<file path="src/rtl/lsu_pkg.sv">
// Shared definitions for the buffered load/store unit.
//   - access size encodings (SZ_B / SZ_H / SZ_W)
//   - FSM state enum
//   - mc_len_of:   size encoding -> byte count for the memory controller
//   - load_extend: right-justified read data -> sign/zero-extended result
//   - store_mask:  rs2 value -> right-justified data with unused bytes cleared
package lsu_pkg;

  localparam logic [1:0] SZ_B = 2'd0;
  localparam logic [1:0] SZ_H = 2'd1;
  localparam logic [1:0] SZ_W = 2'd2;

  typedef enum logic [1:0] {
    IDLE    = 2'd0,
    LD_WAIT = 2'd1,
    ST_WAIT = 2'd2,
    LD_DONE = 2'd3
  } lsu_state_e;

  // The reserved size code 3 is treated as a word access.
  function automatic logic [2:0] mc_len_of(input logic [1:0] size);
    case (size)
      SZ_B:    return 3'd1;
      SZ_H:    return 3'd2;
      default: return 3'd4;
    endcase
  endfunction

  function automatic logic [31:0] load_extend(input logic [31:0] rdata,
                                              input logic [1:0]  size,
                                              input logic        is_unsigned);
    case (size)
      SZ_B:    return is_unsigned ? {24'h0, rdata[7:0]}
                                  : {{24{rdata[7]}}, rdata[7:0]};
      SZ_H:    return is_unsigned ? {16'h0, rdata[15:0]}
                                  : {{16{rdata[15]}}, rdata[15:0]};
      default: return rdata;
    endcase
  endfunction

  function automatic logic [31:0] store_mask(input logic [31:0] data,
                                             input logic [1:0]  size);
    case (size)
      SZ_B:    return {24'h0, data[7:0]};
      SZ_H:    return {16'h0, data[15:0]};
      default: return data;
    endcase
  endfunction

endpackage

</file>
<file path="src/rtl/lsu_store_buffer.sv">
// Circular store FIFO with a parallel word-address probe.
// Ports:
//   clk_in, rst_in          clock, async active-low reset
//   push, push_*            enqueue {addr, data, len} at tail (caller ensures !full)
//   pop                     drop the head entry (caller ensures count>0)
//   probe_word              word address (byte address >> 2) to compare
//   head_addr/data/len      oldest entry
//   count, full             occupancy
//   conflict                some valid entry shares probe_word
module lsu_store_buffer #(
  parameter int ADDR_W   = 32,
  parameter int XLEN     = 32,
  parameter int SB_DEPTH = 4
) (
  input  logic                      clk_in,
  input  logic                      rst_in,
  input  logic                      push,
  input  logic                      pop,
  input  logic [ADDR_W-1:0]         push_addr,
  input  logic [XLEN-1:0]           push_data,
  input  logic [2:0]                push_len,
  input  logic [ADDR_W-3:0]         probe_word,
  output logic [ADDR_W-1:0]         head_addr,
  output logic [XLEN-1:0]           head_data,
  output logic [2:0]                head_len,
  output logic [$clog2(SB_DEPTH):0] count,
  output logic                      full,
  output logic                      conflict
);

  localparam int PW = $clog2(SB_DEPTH);

  logic [ADDR_W-1:0] addr_q [SB_DEPTH];
  logic [XLEN-1:0]   data_q [SB_DEPTH];
  logic [2:0]        len_q  [SB_DEPTH];
  logic [PW-1:0]     head_q, tail_q;
  logic [PW:0]       count_q;
  logic [SB_DEPTH-1:0] valid_vec;

  always_ff @(posedge clk_in or negedge rst_in) begin
    if (!rst_in) begin
      head_q  <= '0;
      tail_q  <= '0;
      count_q <= '0;
      for (int i = 0; i < SB_DEPTH; i++) begin
        addr_q[i] <= '0;
        data_q[i] <= '0;
        len_q[i]  <= '0;
      end
    end else begin
      if (push) begin
        addr_q[tail_q] <= push_addr;
        data_q[tail_q] <= push_data;
        len_q[tail_q]  <= push_len;
        tail_q         <= tail_q + 1'b1;
      end
      if (pop) head_q <= head_q + 1'b1;
      case ({push, pop})
        2'b10:   count_q <= count_q + 1'b1;
        2'b01:   count_q <= count_q - 1'b1;
        default: count_q <= count_q;
      endcase
    end
  end

  // An entry is live when its distance from head is below the occupancy.
  always_comb begin
    valid_vec = '0;
    conflict  = 1'b0;
    for (int i = 0; i < SB_DEPTH; i++) begin
      valid_vec[i] = ({1'b0, PW'(i) - head_q} < count_q);
      if (valid_vec[i] && (addr_q[i][ADDR_W-1:2] == probe_word)) conflict = 1'b1;
    end
  end

  assign head_addr = addr_q[head_q];
  assign head_data = data_q[head_q];
  assign head_len  = len_q[head_q];
  assign count     = count_q;
  assign full      = (count_q == (PW+1)'(SB_DEPTH));

endmodule

</file>
<file path="src/rtl/mem_lsu_buffered.sv">
// Memory-access stage between ex_mem and mem_wb. Stores are posted into a
// store buffer and drained in the background; loads run through a
// registered FSM and are extended to XLEN before writeback.
// Ports:
//   clk_in, rst_in         clock, async active-low reset
//   in_*                   instruction held in ex_mem
//   wb_*                   writeback towards mem_wb
//   fwd_*                  bypass towards ID (quiet while stalled)
//   stall_out, sb_empty    pipeline stall, store buffer drained
//   mc_*                   memory controller request/response
//
// state   | meaning
// IDLE    | no access in flight; issue a load, else drain the store head
// LD_WAIT | read request issued, waiting for mc_done
// ST_WAIT | head store issued, waiting for mc_done to pop it
// LD_DONE | load result registered; presented on wb_* this cycle
module mem_lsu_buffered
  import lsu_pkg::*;
#(
  parameter int XLEN     = 32,
  parameter int ADDR_W   = 32,
  parameter int REG_AW   = 5,
  parameter int SB_DEPTH = 4
) (
  input  logic              clk_in,
  input  logic              rst_in,
  input  logic              in_valid,
  input  logic [REG_AW-1:0] in_rd_addr,
  input  logic [XLEN-1:0]   in_rd_data,
  input  logic              in_rd_we,
  input  logic              in_load,
  input  logic              in_store,
  input  logic [1:0]        in_size,
  input  logic              in_unsigned,
  input  logic [ADDR_W-1:0] in_addr,
  input  logic [XLEN-1:0]   in_store_data,
  output logic [REG_AW-1:0] wb_rd_addr,
  output logic [XLEN-1:0]   wb_rd_data,
  output logic              wb_we,
  output logic              fwd_valid,
  output logic [REG_AW-1:0] fwd_addr,
  output logic [XLEN-1:0]   fwd_data,
  output logic              stall_out,
  output logic              sb_empty,
  output logic              mc_req,
  output logic              mc_we,
  output logic [ADDR_W-1:0] mc_addr,
  output logic [XLEN-1:0]   mc_wdata,
  output logic [2:0]        mc_len,
  input  logic              mc_busy,
  input  logic              mc_done,
  input  logic [XLEN-1:0]   mc_rdata
);

  localparam int CW = $clog2(SB_DEPTH) + 1;

  lsu_state_e        state_q, state_d;
  logic              is_load, is_store;
  logic              sb_push, sb_pop, sb_full, sb_conflict;
  logic [CW-1:0]     sb_count;
  logic [ADDR_W-1:0] sb_head_addr;
  logic [XLEN-1:0]   sb_head_data;
  logic [2:0]        sb_head_len;
  logic              issue_ld, issue_st, ld_capture;
  logic [XLEN-1:0]   load_result_q;
  logic [1:0]        ld_size_q;
  logic              ld_uns_q;

  assign is_load  = in_valid & in_load;
  assign is_store = in_valid & in_store & ~in_load;
  assign sb_push  = is_store & ~sb_full;

  lsu_store_buffer #(
    .ADDR_W  (ADDR_W),
    .XLEN    (XLEN),
    .SB_DEPTH(SB_DEPTH)
  ) u_sb (
    .clk_in    (clk_in),
    .rst_in    (rst_in),
    .push      (sb_push),
    .pop       (sb_pop),
    .push_addr (in_addr),
    .push_data (store_mask(in_store_data, in_size)),
    .push_len  (mc_len_of(in_size)),
    .probe_word(in_addr[ADDR_W-1:2]),
    .head_addr (sb_head_addr),
    .head_data (sb_head_data),
    .head_len  (sb_head_len),
    .count     (sb_count),
    .full      (sb_full),
    .conflict  (sb_conflict)
  );

  // A load holds the pipe until its result is on wb_*; a store only when
  // the buffer is full, even if a pop happens the same cycle.
  always_comb begin
    stall_out = 1'b0;
    if (is_load)       stall_out = (state_q != LD_DONE);
    else if (is_store) stall_out = sb_full;
  end

  always_ff @(posedge clk_in or negedge rst_in) begin
    if (!rst_in) state_q <= IDLE;
    else         state_q <= state_d;
  end

  always_comb begin
    state_d    = state_q;
    issue_ld   = 1'b0;
    issue_st   = 1'b0;
    ld_capture = 1'b0;
    sb_pop     = 1'b0;
    case (state_q)
      IDLE: begin
        if (is_load && !sb_conflict && !mc_busy) begin
          issue_ld = 1'b1;
          state_d  = LD_WAIT;
        end else if ((sb_count != '0) && !mc_busy) begin
          issue_st = 1'b1;
          state_d  = ST_WAIT;
        end
      end
      LD_WAIT: if (mc_done) begin
        ld_capture = 1'b1;
        state_d    = LD_DONE;
      end
      ST_WAIT: if (mc_done) begin
        sb_pop  = 1'b1;
        state_d = IDLE;
      end
      LD_DONE: state_d = IDLE;
      default: state_d = IDLE;
    endcase
  end

  // Load size/sign are latched at issue so the extension does not depend on
  // ex_mem staying stable through the wait.
  always_ff @(posedge clk_in or negedge rst_in) begin
    if (!rst_in) begin
      mc_req        <= 1'b0;
      mc_we         <= 1'b0;
      mc_addr       <= '0;
      mc_wdata      <= '0;
      mc_len        <= '0;
      ld_size_q     <= '0;
      ld_uns_q      <= 1'b0;
      load_result_q <= '0;
    end else begin
      mc_req <= issue_ld | issue_st;
      if (issue_ld) begin
        mc_we     <= 1'b0;
        mc_addr   <= in_addr;
        mc_wdata  <= '0;
        mc_len    <= mc_len_of(in_size);
        ld_size_q <= in_size;
        ld_uns_q  <= in_unsigned;
      end else if (issue_st) begin
        mc_we    <= 1'b1;
        mc_addr  <= sb_head_addr;
        mc_wdata <= sb_head_data;
        mc_len   <= sb_head_len;
      end
      if (ld_capture) load_result_q <= load_extend(mc_rdata, ld_size_q, ld_uns_q);
    end
  end

  // Nothing is written back for a stalled or absent instruction.
  always_comb begin
    wb_rd_addr = '0;
    wb_rd_data = '0;
    wb_we      = 1'b0;
    if (in_valid && !stall_out) begin
      wb_rd_addr = in_rd_addr;
      wb_rd_data = (state_q == LD_DONE && in_load) ? load_result_q : in_rd_data;
      wb_we      = in_rd_we;
    end
  end

  assign fwd_valid = wb_we;
  assign fwd_addr  = wb_rd_addr;
  assign fwd_data  = wb_rd_data;
  assign sb_empty  = (sb_count == '0);

endmodule

</file>
<file path="config.mk">
export PLATFORM = asap7
export DESIGN_NAME = mem_lsu_buffered
export DESIGN_NICKNAME = d
export VERILOG_FILES = /design/src/rtl/lsu_pkg.sv /design/src/rtl/lsu_store_buffer.sv /design/src/rtl/mem_lsu_buffered.sv
export SDC_FILE = /design/constraint.sdc
export NUM_CORES = 1
export LEC_CHECK = 0
export ABC_AREA = 1
export BUFFER_PORTS_ARGS = -buffer_cell BUFx2_ASAP7_75t_R
export CAP_MARGIN = 30
export CORE_UTILIZATION = 45
export CORNER = TC
export DETAILED_ROUTE_END_ITERATION = 8
export PLACE_DENSITY = 0.68
export SKIP_CTS_REPAIR_TIMING = 1
export SLEW_MARGIN = 20
export SYNTH_ARGS = -nofsm -noshare
export SYNTH_HDL_FRONTEND = slang
export SYNTH_SLANG_ARGS = --single-unit
</file>
<file path="constraint.sdc">
# times in ps, capacitances in fF
create_clock -name clk_in -period 370 [get_ports clk_in]
set_clock_uncertainty 5 [all_clocks]
set_input_delay 74 -clock clk_in [delete_from_list [all_inputs] [get_ports clk_in]]
set_output_delay 74 -clock clk_in [all_outputs]
set_load 2 [all_outputs]
</file>
==> results of run 1 <==
==> cells in the mapped netlist <==
cell	n	area share (%)
AOI21x1	41	1.5
XNOR2x2	34	1.7
OAI21x1	21	0.76
INVx1	241	3.3
NAND2x2	36	1.6
AND2x2	77	2.1
AO221x1	1	0.045
INVx3	1	0.023
AOI22x1	13	0.59
OR3x1	9	0.24
NOR3x1	8	0.40
NOR2x2	3	0.14
BUFx6f	22	1.0
AOI221x1	23	1.5
AND3x1	132	3.6
BUFx3	16	0.44
NAND3x1	9	0.45
AND4x1	1	0.032
NAND2x1	93	2.5
DFFASRHQNx1	381	45
BUFx2	171	3.9
NOR2x1	268	7.3
OAI22x1	23	1.0
XOR2x2	90	4.5
OR4x1	1	0.032
BUFx4f	7	0.25
XNOR2x1	1	0.054
TIEHIx1	1	0.014
OA211x2	4	0.15
AO32x1	1	0.036
INVx2	2	0.036
OA21x2	51	1.6
AO21x1	526	14
==> power by group through the flow <==
stage               registers, mW  logic, mW  clock network (mW)
floorplan                    2.38       2.76                   0
global placement             2.44       3.23                   0
detailed placement           2.46       3.26                   0
CTS                          2.43       3.27               0.908
global route                 2.46       3.66               0.943
finish                       2.42       3.51               0.902
==> layout make-up <==
type	instances	area share [%]
inverter	244	2.799
timing repair buffer	493	12.13
tie	381	4.323
sequential	381	37.46
clock buffer	34	2.156
clock inverter	3	0.09076
tap	246	1.861
multi-input combinational	1466	39.18
==> per-stage QoR <==
| stage | TNS [ps] | setup slack [ps] | util [%] | area, sq um | total power, mW |
|---|---|---|---|---|---|
| finish | -6562 | -68.11 | 54.62 | 385.5 | 6.837 |
| global route | -8254 | -80.55 | 54.62 | 385.5 | 7.064 |
| CTS | -7046 | -94.93 | 52.88 | 373.2 | 6.610 |
| detailed placement | -1487 | -30.59 | 51.65 | 364.6 | 5.713 |
| global placement | -1319 | -29.59 | 51.65 | 364.6 | 5.674 |
| floorplan | -123.4 | -5.333 | - | 340.1 | 5.145 |
==> routing by layer <==
metal | up-vias | GRT usage [%] | part of all wire [%]
M1 | 8410 | - | -
M5 | 2 | 2.306 | 3.2
M3 | 1555 | 21.72 | 49
M4 | 184 | 2.220 | 12
M7 | - | 0 | 0
M6 | 0 | 0 | 0.025
M2 | 12980 | 26.32 | 36
==> how the worst max path moves through the flow <==
stage                              from             end  cells after the start
after global placement      in_addr[26]     mc_addr[28]                     15
after global routing      u_sb.count[1]     fwd_data[2]                      8
final                     u_sb.count[1]     fwd_data[2]                      8
after detailed placement    in_addr[26]     mc_addr[25]                     14
after floorplan             in_addr[26]     mc_addr[10]                     14
after CTS                 u_sb.count[1]  wb_rd_data[21]                      8
==> cell families after synthesis <==
kind of cell / count (synthesis)
buffers and inverters: 460
and+or+nand+nor: 637
xor gates and xnor gates: 125
other: 1
AOI/OAI and AO/OA: 704
DFF: 381
==> sequential cells by signal (all words and copies together) (netlist names), 2 cells and up <==
signal         flops
ld_size_q          2
load_result_q     32
mc_addr           32
mc_len             3
mc_wdata          32
state_q            2
u_sb.addr_q      128
u_sb.count         3
u_sb.data_q      128
u_sb.head_q        2
u_sb.len_q        12
u_sb.tail_q        2
==> tightest hold or removal path, cell delays in order <==
cell	delay [ps]
BUFx2	25
AOI21x1	16
NAND2x2	7
==> summary.md, run 1 <==
| Metric | Value |
|---|---|
| Run status | finished with violations |
| Failing checks | setup timing |
| Seq/Total Area, Yosys | 44.92% |
| Fmax | 2.283 GHz |
| Via Count | 23,130 |
| Clock Sinks | 381 |
| Critical path type | reg2out |
| Warnings, synthesis | 1 |
| Worst Hold End | mc_addr[22] |
| Period minus WS final | 438.1 ps |
| DIE WIDTH | 28.73 microns |
| Main combinational cell family by area after synthesis | compound AO/OA/AOI/OAI gates |
| Dpl cells | 3,137 |
| Pin count of the biggest net entering global routing | 95 |
| Sequential power share | 35.4% |
| Mapped Area | 321.5 sq um |
| Compound-gate portion of the synthesized area | 21.50% |
| Grt ovf | 0 |
| Starting DRT DRC Count | 561 |
| Gpl congestion | 0.5690 |
| Worst setup EP type | primary output |
| CTS Buffer Depth | 3 |
| RSZ-0062 raised after global routing | true |
| Num CTS Buffers | 23 |
| WHS Path Cells | 3 |
| Sw power | 2.591 mW |
| Worst r2r src | u_sb.count[2] |
| Number of global-route vias before repair | 20,900 |
| Top Ports | 291 |
| Commonest non-fill, non-tap cell in the layout | AO21x1 |
| Wire length on M3 | 3.821 mm |
| Clock power share | 13.2% |
| Sequential cell area | 144.4 sq um |
| Vert. Die Dim | 28.73 microns |
| Max stage delay cell, worst path | DFFASRHQNx1 |
| Synth Area per Inst | 0.1393 sq um |
| Post-Synthesis Cells | 2,308 |
| CTS root buf | BUFx8 |
| Final Net Count | 3,134 |
| #FFs+latches synth | 381 |
| Cell Pwr Density | 17,740 nW/um^2 |
| Post-DP HPWL | 5.362 mm |
| Measured slew at the worst slew-check pin | 176.3 ps |
| Hold WS | 5.546 ps |
| Xor and xnor area share after synthesis | 6.239% |
| Worst-path cell chain | BUFx6f, NAND2x2, NOR2x1, AO32x1, NOR2x2, BUFx6f, AND2x2, BUFx2 |
| VDD IR max | 6701 uV |
| Comb power frac | 51.4% |
| Total core area | 705.8 sq um |
| Die area | 825.5 sq um |
| Worst hold path type | in2reg |
| Reg clk slew, reported paths | 17 ps |
| Worst path top cell family by delay | simple AND/OR/NAND/NOR gates |
| Wl on M2 | 2.830 mm |
| Adder-cell share of the synthesized area | 0% |
| # port buffers | 290 |
| Buf/Inv on CP | 3 |
| Post-synthesis simple-gate area fraction | 18.43% |
| Largest stage delay, worst path | 62 ps |
| Filler cells | 3,576 |
| Most used cell, CP | BUFx6f |
| Final Setup Violations | 150 |
| Final worst slack | -68.11 ps |
| Setup crit start kind | register |
| Pint | 4.246 mW |
| DRC viols | 0 |
| Initial core utilization | 45.55% |
| Vias/cell | 7.122 |
| CP arrival | 359 ps |
| Max-Slew Margin vs Limit | 44.92% |
| Distinct cells, synth | 33 |
| Crit-path max FO | 14 |
| Non-Filler Instances | 3,248 |
| Max-Cap Viols | 0 |
| Worst Hold Launch | in_addr[22] |
| CTS tree | done |
| Switch share | 37.90% |
| Wire length on M4 | 950 microns |
| Static leakage | 274.3 nW |
| Drt pass-1 iters | 4 |
| Max-slew violations | 0 |
| Layout cell share with drive strength beyond 1 | 28.88% |
| First-pass GRT wire length | 11.54 mm |
| Final Hold Fails | 0 |
| Final wirelength | 7.860 mm |
| Maximum level of the CTS H-tree | 1 |
| Post-route ant nets | 0 |
| Clock Latency Late Sink | 98 ps |
| Commonest cells after routing, fill and taps aside | AO21x1, DFFASRHQNx1, TIEHIx1, BUFx2, NOR2x1 |
| R2R Path End | mc_wdata[22] |
| Critical Path RT | 291 ps |
| P&R area growth vs syn | 19.90% |
| Final critical-path share of the clock period | 118.4% |
| Multi-input logic area | 151.0 sq um |
| R2r worst-path depth | 16 |
| All-Layer GR Usage | 10.72% |
| Row cnt | 98 |
| WL/cell | 2.420 microns |
| # diodes | 0 |
| Reg2Reg Setup Slack | -37 ps |
(Power assumes the default switching activity.)
==> run 2, diff against run 1 <==
==> constraint.sdc (replaced) <==
# times in ps, capacitances in fF
create_clock -name clk_in -period 370 [get_ports clk_in]
set_clock_uncertainty 5 [all_clocks]
set_input_delay 37 -clock clk_in [delete_from_list [all_inputs] [get_ports clk_in]]
set_output_delay 37 -clock clk_in [all_outputs]
set_load 2 [all_outputs]
==> run 2 against run 1 <==
- the run still ends with setup timing unresolved
- die area did not move
- total power is 0.74% higher
- via count grew 4.7%
- critical endpoint is now fwd_data[8]
- combinational power is essentially flat
- setup slack better by 28 ps
- highest routed layer is now M7
- worst hold slack got worse by 2.5 ps
- register-to-register slack better by 11 ps
==> summary.md, run 2 (synthesized netlist as in run 1, its figures left out) <==
| Metric | Value |
|---|---|
| Static leakage | 277.4 nW (was 274.3 nW) |
| Die area | 825.5 sq um (unchanged) |
| Final Net Count | 3,282 (was 3,134) |
| # port buffers | 290 (unchanged) |
| Clock Sinks | 381 (unchanged) |
| Top Ports | 291 (unchanged) |
| Biggest regs | u_sb.addr_q: 128 flops, u_sb.data_q: 128 flops (unchanged) |
| # diodes | 0 (unchanged) |
| Worst hold path type | in2reg (unchanged) |
| Grt ovf | 0 (unchanged) |
| Final critical-path share of the clock period | 110.8% (was 118.4%) |
| Cell Pwr Density | 17,440 nW/um^2 (was 17,740 nW/um^2) |
| Fmax | 2.440 GHz (was 2.283 GHz) |
| Non-Filler Instances | 3,399 (was 3,248) |
| Max-slew violations | 0 (unchanged) |
| Commonest non-fill, non-tap cell in the layout | AO21x1 (unchanged) |
| Switch share | 38.22% (was 37.90%) |
| Clock Latency Late Sink | 97 ps (was 98 ps) |
| Post-DP Area | 359.0 sq um (was 364.6 sq um) |
| Hold WS | 3.023 ps (was 5.546 ps) |
| CTS tree | done (unchanged) |
| Pin count of the biggest net entering global routing | 93 (was 95) |
| Worst setup EP type | primary output (unchanged) |
| Failing checks | setup timing (unchanged) |
| CP arrival | 368 ps (was 359 ps) |
| Initial core utilization | 45.55% (unchanged) |
| Comb power frac | 51.3% (was 51.4%) |
| Critical Path RT | 328 ps (was 291 ps) |
| Post-route ant nets | 0 (unchanged) |
| Worst-path cell chain | BUFx6f, NAND2x2, NOR2x1, AO32x1, NOR2x2, BUFx12f, AND2x2, BUFx2 (was BUFx6f, NAND2x2, NOR2x1, AO32x1, NOR2x2, BUFx6f, AND2x2, BUFx2) |
| Maximum level of the CTS H-tree | 1 (unchanged) |
| Clock power share | 13.5% (was 13.2%) |
| Largest stage delay, worst path | 61 ps (was 62 ps) |
| Num CTS Buffers | 23 (unchanged) |
| Run status | finished with violations (unchanged) |
| Cell area after layout | 395.0 sq um (was 385.5 sq um) |
| Fin util | 55.96% (was 54.62%) |
| Reg clk slew, reported paths | 19 ps (was 17 ps) |
| Sequential power share | 35.2% (was 35.4%) |
| Measured slew at the worst slew-check pin | 162.8 ps (was 176.3 ps) |
| VDD IR max | 7436 uV (was 6701 uV) |
| Critical path type | reg2out (unchanged) |
| First-pass GRT wire length | 11.58 mm (was 11.54 mm) |
| All-Layer GR Usage | 10.77% (was 10.72%) |
| Row cnt | 98 (unchanged) |
| CTS Buffer Depth | 3 (unchanged) |
| Gpl congestion | 0.5772 (was 0.5690) |
| Via Count | 24,230 (was 23,130) |
| Total core area | 705.8 sq um (unchanged) |
| Filler cells | 3,650 (was 3,576) |
| Drt pass-1 iters | 4 (unchanged) |
| Crit-path max FO | 19 (was 14) |
| Sw power | 2.632 mW (was 2.591 mW) |
| Final wirelength | 8.139 mm (was 7.860 mm) |
| Number of global-route vias before repair | 20,660 (was 20,900) |
| Pint | 4.256 mW (was 4.246 mW) |
| Dpl cells | 3,092 (was 3,137) |
| DRC viols | 0 (unchanged) |
| Layout cell share with drive strength beyond 1 | 32.29% (was 28.88%) |
| Period minus WS final | 409.8 ps (was 438.1 ps) |
| P&R area growth vs syn | 22.84% (was 19.90%) |
| CTS root buf | BUFx8 (unchanged) |
| RSZ-0062 raised after global routing | true (unchanged) |
| Starting DRT DRC Count | 488 (was 561) |
| Final Hold Fails | 0 (unchanged) |
| DIE WIDTH | 28.73 microns (unchanged) |
| Post-DP HPWL | 5.267 mm (was 5.362 mm) |
| Max stage delay cell, worst path | DFFASRHQNx1 (unchanged) |
| Final worst slack | -39.84 ps (was -68.11 ps) |
| Worst path top cell family by delay | simple AND/OR/NAND/NOR gates (unchanged) |
| Buf/Inv on CP | 3 (unchanged) |
| Final Setup Violations | 153 (was 150) |
| Vias/cell | 7.127 (was 7.122) |
| Max-Cap Viols | 0 (unchanged) |
| Commonest cells after routing, fill and taps aside | AO21x1, BUFx2, DFFASRHQNx1, TIEHIx1, NOR2x1 (was AO21x1, DFFASRHQNx1, TIEHIx1, BUFx2, NOR2x1) |
| Vert. Die Dim | 28.73 microns (unchanged) |
| WL/cell | 2.395 microns (was 2.420 microns) |
| Max-Slew Margin vs Limit | 49.13% (was 44.92%) |
| Setup crit start kind | register (unchanged) |
## run 2: cell types whose count changed in the layout (fill, tap and decap cells not counted), moves of 7 or more
| cell | delta |
|---|---|
| AND2x2 | -17 |
| AND2x4 | +17 |
| BUFx10 | +7 |
| BUFx2 | +193 |
| BUFx3 | -19 |
| BUFx6f | -33 |
| NAND2x1 | -7 |
| NAND2x2 | +7 |
## run 2: final cells by class
class / count / area, sq um / share of cell area [%]
Tie cell: 381 / 16.66 / 4.219
Multi-Input combinational cell: 1466 / 152.1 / 38.52
Sequential cell: 381 / 144.4 / 36.56
Timing Repair Buffer: 641 / 54.60 / 13.82
Inverter: 244 / 10.76 / 2.724
Clock buffer: 29 / 7.975 / 2.019
Tap cell: 246 / 7.173 / 1.816
Clock inverter: 11 / 1.254 / 0.3174
## run 2: final timing paths
kind / from / endpoint / slack (ps) / cells past startpoint
max in group asynchronous: rst_in / u_sb.data_q[6] / 291 / 4
hold / removal: mc_rdata[14] / load_result_q[14] / 3 / 6
hold reg to reg: mc_wdata[19] / mc_wdata[19] / 50 / 1
setup / recovery: u_sb.count[1] / fwd_data[8] / -40 / 8
min in group asynchronous: rst_in / load_result_q[24] / 5 / 4
setup reg to reg: u_sb.count[1] / mc_addr[5] / -26 / 16
## run 2: metal layers
layer	vias up	wire length [microns]	track usage [%]
M7	-	1	0
M6	2	0	0
M5	2	259	2.431
M4	224	1037	2.503
M3	1822	3971	21.56
M2	13470	2868	26.44
M1	8708	-	-
## run 2: worst register-to-register path, stage by stage (launching register included)
cell and delay [ps]:
DFFASRHQNx1 61, BUFx6f 25, BUFx3 22, BUFx4f 20, OAI21x1 14, AOI21x1 14
NOR2x1 15, NAND3x1 14, NOR2x1 17, NAND2x1 16, NAND2x2 19, NOR2x2 14
AOI21x1 32, BUFx3 33, BUFx12f 26, NAND2x2 14, NAND2x2 12
## run 2: power by group through the flow
| stage | combinational, mW | sequential (mW) | clock, mW |
|---|---|---|---|
| after floorplan | 2.74 | 2.38 | 0 |
| after global placement | 3.21 | 2.44 | 0 |
| after detailed placement | 3.23 | 2.45 | 0 |
| after CTS | 3.25 | 2.42 | 0.932 |
| after global routing | 3.69 | 2.46 | 0.969 |
| final | 3.54 | 2.42 | 0.928 |
## run 2: through the flow
stage,setup TNS [ps],setup slack (ps),power (mW)
floorplan,0,10.56,5.123
global placement,0,9.753,5.648
detailed placement,0,1.747,5.680
CTS,-3665,-51.82,6.602
global route,-5172,-49.20,7.117
finish,-3575,-39.84,6.888
==> run 3, diff against run 2 <==
RECOVER_POWER = 100   (was unset)
==> run 3 against run 2 <==
- the run ends with slew limit, setup timing unresolved
- global-route usage is the same
- largest power group unchanged
- sequential cell count is the same
- clock-buffer cell count is the same
- largest cell class unchanged
==> summary.md, run 3 (synthesized netlist as in run 1, its figures left out) <==
| Metric | Value |
|---|---|
| Max stage delay cell, worst path | DFFASRHQNx1 (unchanged) |
| # diodes | 0 (unchanged) |
| Measured slew at the worst slew-check pin | 410.4 ps (was 162.8 ps) |
| Gpl congestion | 0.5772 (unchanged) |
| Overall Power | 6.888 mW (about the same) |
| R2r worst-path depth | 16 (unchanged) |
| Dpl cells | 3,092 (unchanged) |
| WL/cell | 2.398 microns (was 2.395 microns) |
| CTS Buffer Depth | 3 (unchanged) |
| Vias/cell | 7.128 (was 7.127) |
| DIE WIDTH | 28.73 microns (unchanged) |
| Largest stage delay, worst path | 61 ps (about the same) |
| Crit-path max FO | 19 (unchanged) |
| Worst setup EP type | primary output (unchanged) |
| CTS tree | done (unchanged) |
| # port buffers | 290 (unchanged) |
| Hold WS | 2.655 ps (was 3.023 ps) |
| Final Setup Violations | 146 (was 153) |
| First-pass GRT wire length | 11.58 mm (unchanged) |
| Reg clk slew, reported paths | 18 ps (was 19 ps) |
| VDD IR max | 7431 uV (was 7436 uV) |
| Failing checks | slew limit, setup timing (was setup timing) |
| P&R area growth vs syn | 22.63% (was 22.84%) |
| Final worst slack | -36.84 ps (was -39.84 ps) |
| WHS Path Cells | 6 (unchanged) |
| Row cnt | 98 (unchanged) |
| Die area | 825.5 sq um (unchanged) |
| Final critical-path share of the clock period | 110.0% (was 110.8%) |
| Total core area | 705.8 sq um (unchanged) |
| Initial core utilization | 45.55% (unchanged) |
| Clock Latency Late Sink | 98 ps (was 97 ps) |
| Worst Hold Launch | mc_rdata[14] (unchanged) |
| Max-slew violations | 172 (was 0) |
| Run status | finished with violations (unchanged) |
| Final wirelength | 8.152 mm (was 8.139 mm) |
| Worst hold path type | in2reg (unchanged) |
| Final Hold Fails | 0 (unchanged) |
| Worst Hold End | load_result_q[14] (unchanged) |
| Worst r2r src | u_sb.count[1] (unchanged) |
| Number of global-route vias before repair | 20,660 (unchanged) |
| Top Ports | 291 (unchanged) |
| Static leakage | 276.2 nW (was 277.4 nW) |
| Max-Cap Viols | 0 (unchanged) |
| Max-Slew Margin vs Limit | -28.26% (was 49.13%) |
| Commonest non-fill, non-tap cell in the layout | AO21x1 (unchanged) |
| Critical path type | reg2out (unchanged) |
| Cell Pwr Density | 17,470 nW/um^2 (was 17,440 nW/um^2) |
| Worst path top cell family by delay | simple AND/OR/NAND/NOR gates (unchanged) |
| Non-Filler Instances | 3,399 (unchanged) |
| Period minus WS final | 406.8 ps (was 409.8 ps) |
| Post-route ant nets | 0 (unchanged) |
| Setup crit start kind | register (unchanged) |
| Num CTS Buffers | 23 (unchanged) |
| Commonest cells after routing, fill and taps aside | AO21x1, BUFx2, DFFASRHQNx1, TIEHIx1, NOR2x1 (unchanged) |
| Biggest regs | u_sb.addr_q: 128 flops, u_sb.data_q: 128 flops (unchanged) |
| Fmax | 2.458 GHz (was 2.440 GHz) |
| R2R Path End | mc_addr[5] (unchanged) |
| Fin util | 55.86% (was 55.96%) |
| All-Layer GR Usage | 10.77% (unchanged) |
| Worst-path cell chain | BUFx6f, NAND2x2, NOR2x1, AO32x1, NOR2x2, BUFx12f, AND2x2, BUFx2 (unchanged) |
| Pin count of the biggest net entering global routing | 93 (unchanged) |
| DRC viols | 0 (unchanged) |
| Final Net Count | 3,282 (unchanged) |
| Maximum level of the CTS H-tree | 1 (unchanged) |
| Drt pass-1 iters | 4 (unchanged) |
| RSZ-0062 raised after global routing | true (unchanged) |
| Layout cell share with drive strength beyond 1 | 32.29% (unchanged) |
| CP arrival | 365 ps (was 368 ps) |
| Clock Sinks | 381 (unchanged) |
| Via Count | 24,230 (about the same) |
| Vert. Die Dim | 28.73 microns (unchanged) |
| Starting DRT DRC Count | 505 (was 488) |
| Post-DP HPWL | 5.267 mm (unchanged) |
| Reg2Reg Setup Slack | -24 ps (was -26 ps) |
| Critical Path RT | 328 ps (about the same) |
| Buf/Inv on CP | 3 (unchanged) |
| CTS root buf | BUFx8 (unchanged) |
| Grt ovf | 0 (unchanged) |
==> run 3: cell types whose count changed in the layout (fill, tap and decap cells not counted) <==
cell,delta
BUFx3,-1
BUFx10,-3
BUFx8,-2
BUFx6f,-1
BUFx2,+7
==> run 3: worst register-to-register path: cells and delay by family, from the launching register on <==
family | cells | stage delay (ps)
AOI/OAI and AO/OA | 3 | 59
buffers and inverters | 5 | 125
and+or+nand+nor | 8 | 121
DFF | 1 | 61
==> run 3: how the worst max path moves through the flow <==
stage	end	cells past startpoint	startpoint	slack, ps
after global placement	mc_addr[13]	12	u_sb.head_q[0]	10
final	fwd_data[8]	8	u_sb.count[1]	-37
after global routing	fwd_data[13]	8	u_sb.count[1]	-49
after detailed placement	mc_addr[3]	12	u_sb.head_q[0]	2
after floorplan	mc_addr[10]	13	u_sb.head_q[0]	11
after CTS	fwd_data[2]	7	u_sb.count[0]	-52
==> run 3: power by group <==
part,leakage (nW),internal [mW],switching (mW)
logic,198,1.78,1.75
registers,64.9,2.00,0.424
clock network,13.8,0.470,0.459
==> run 3: through the flow <==
step | worst slack, ps | area (sq um) | TNS, ps
after floorplan | 10.56 | 338.2 | 0
after global placement | 9.753 | 359.0 | 0
after detailed placement | 1.747 | 359.0 | 0
after CTS | -51.82 | 368.2 | -3665
after global routing | -49.20 | 394.3 | -5172
final | -36.84 | 394.3 | -3399
==> run 3: final cells by class <==
| cell class | count | area (sq um) |
|---|---|---|
| Sequential cell | 381 | 144.4 |
| Clock buffer | 29 | 7.975 |
| Multi-Input combinational cell | 1466 | 152.1 |
| Tap cell | 246 | 7.173 |
| Fill cell | 3657 | 311.5 |
| Inverter | 244 | 10.76 |
| Timing Repair Buffer | 641 | 53.92 |
| Tie cell | 381 | 16.66 |
| Clock inverter | 11 | 1.254 |
==> run 3: routing by layer <==
layer,track usage [%],vias to the layer above,wire length (microns)
M1,-,8708,-
M2,26.44,13460,2869
M3,21.56,1828,3964
M4,2.503,229,1052
M5,2.431,0,265
M6,0,0,0
M7,0,-,0
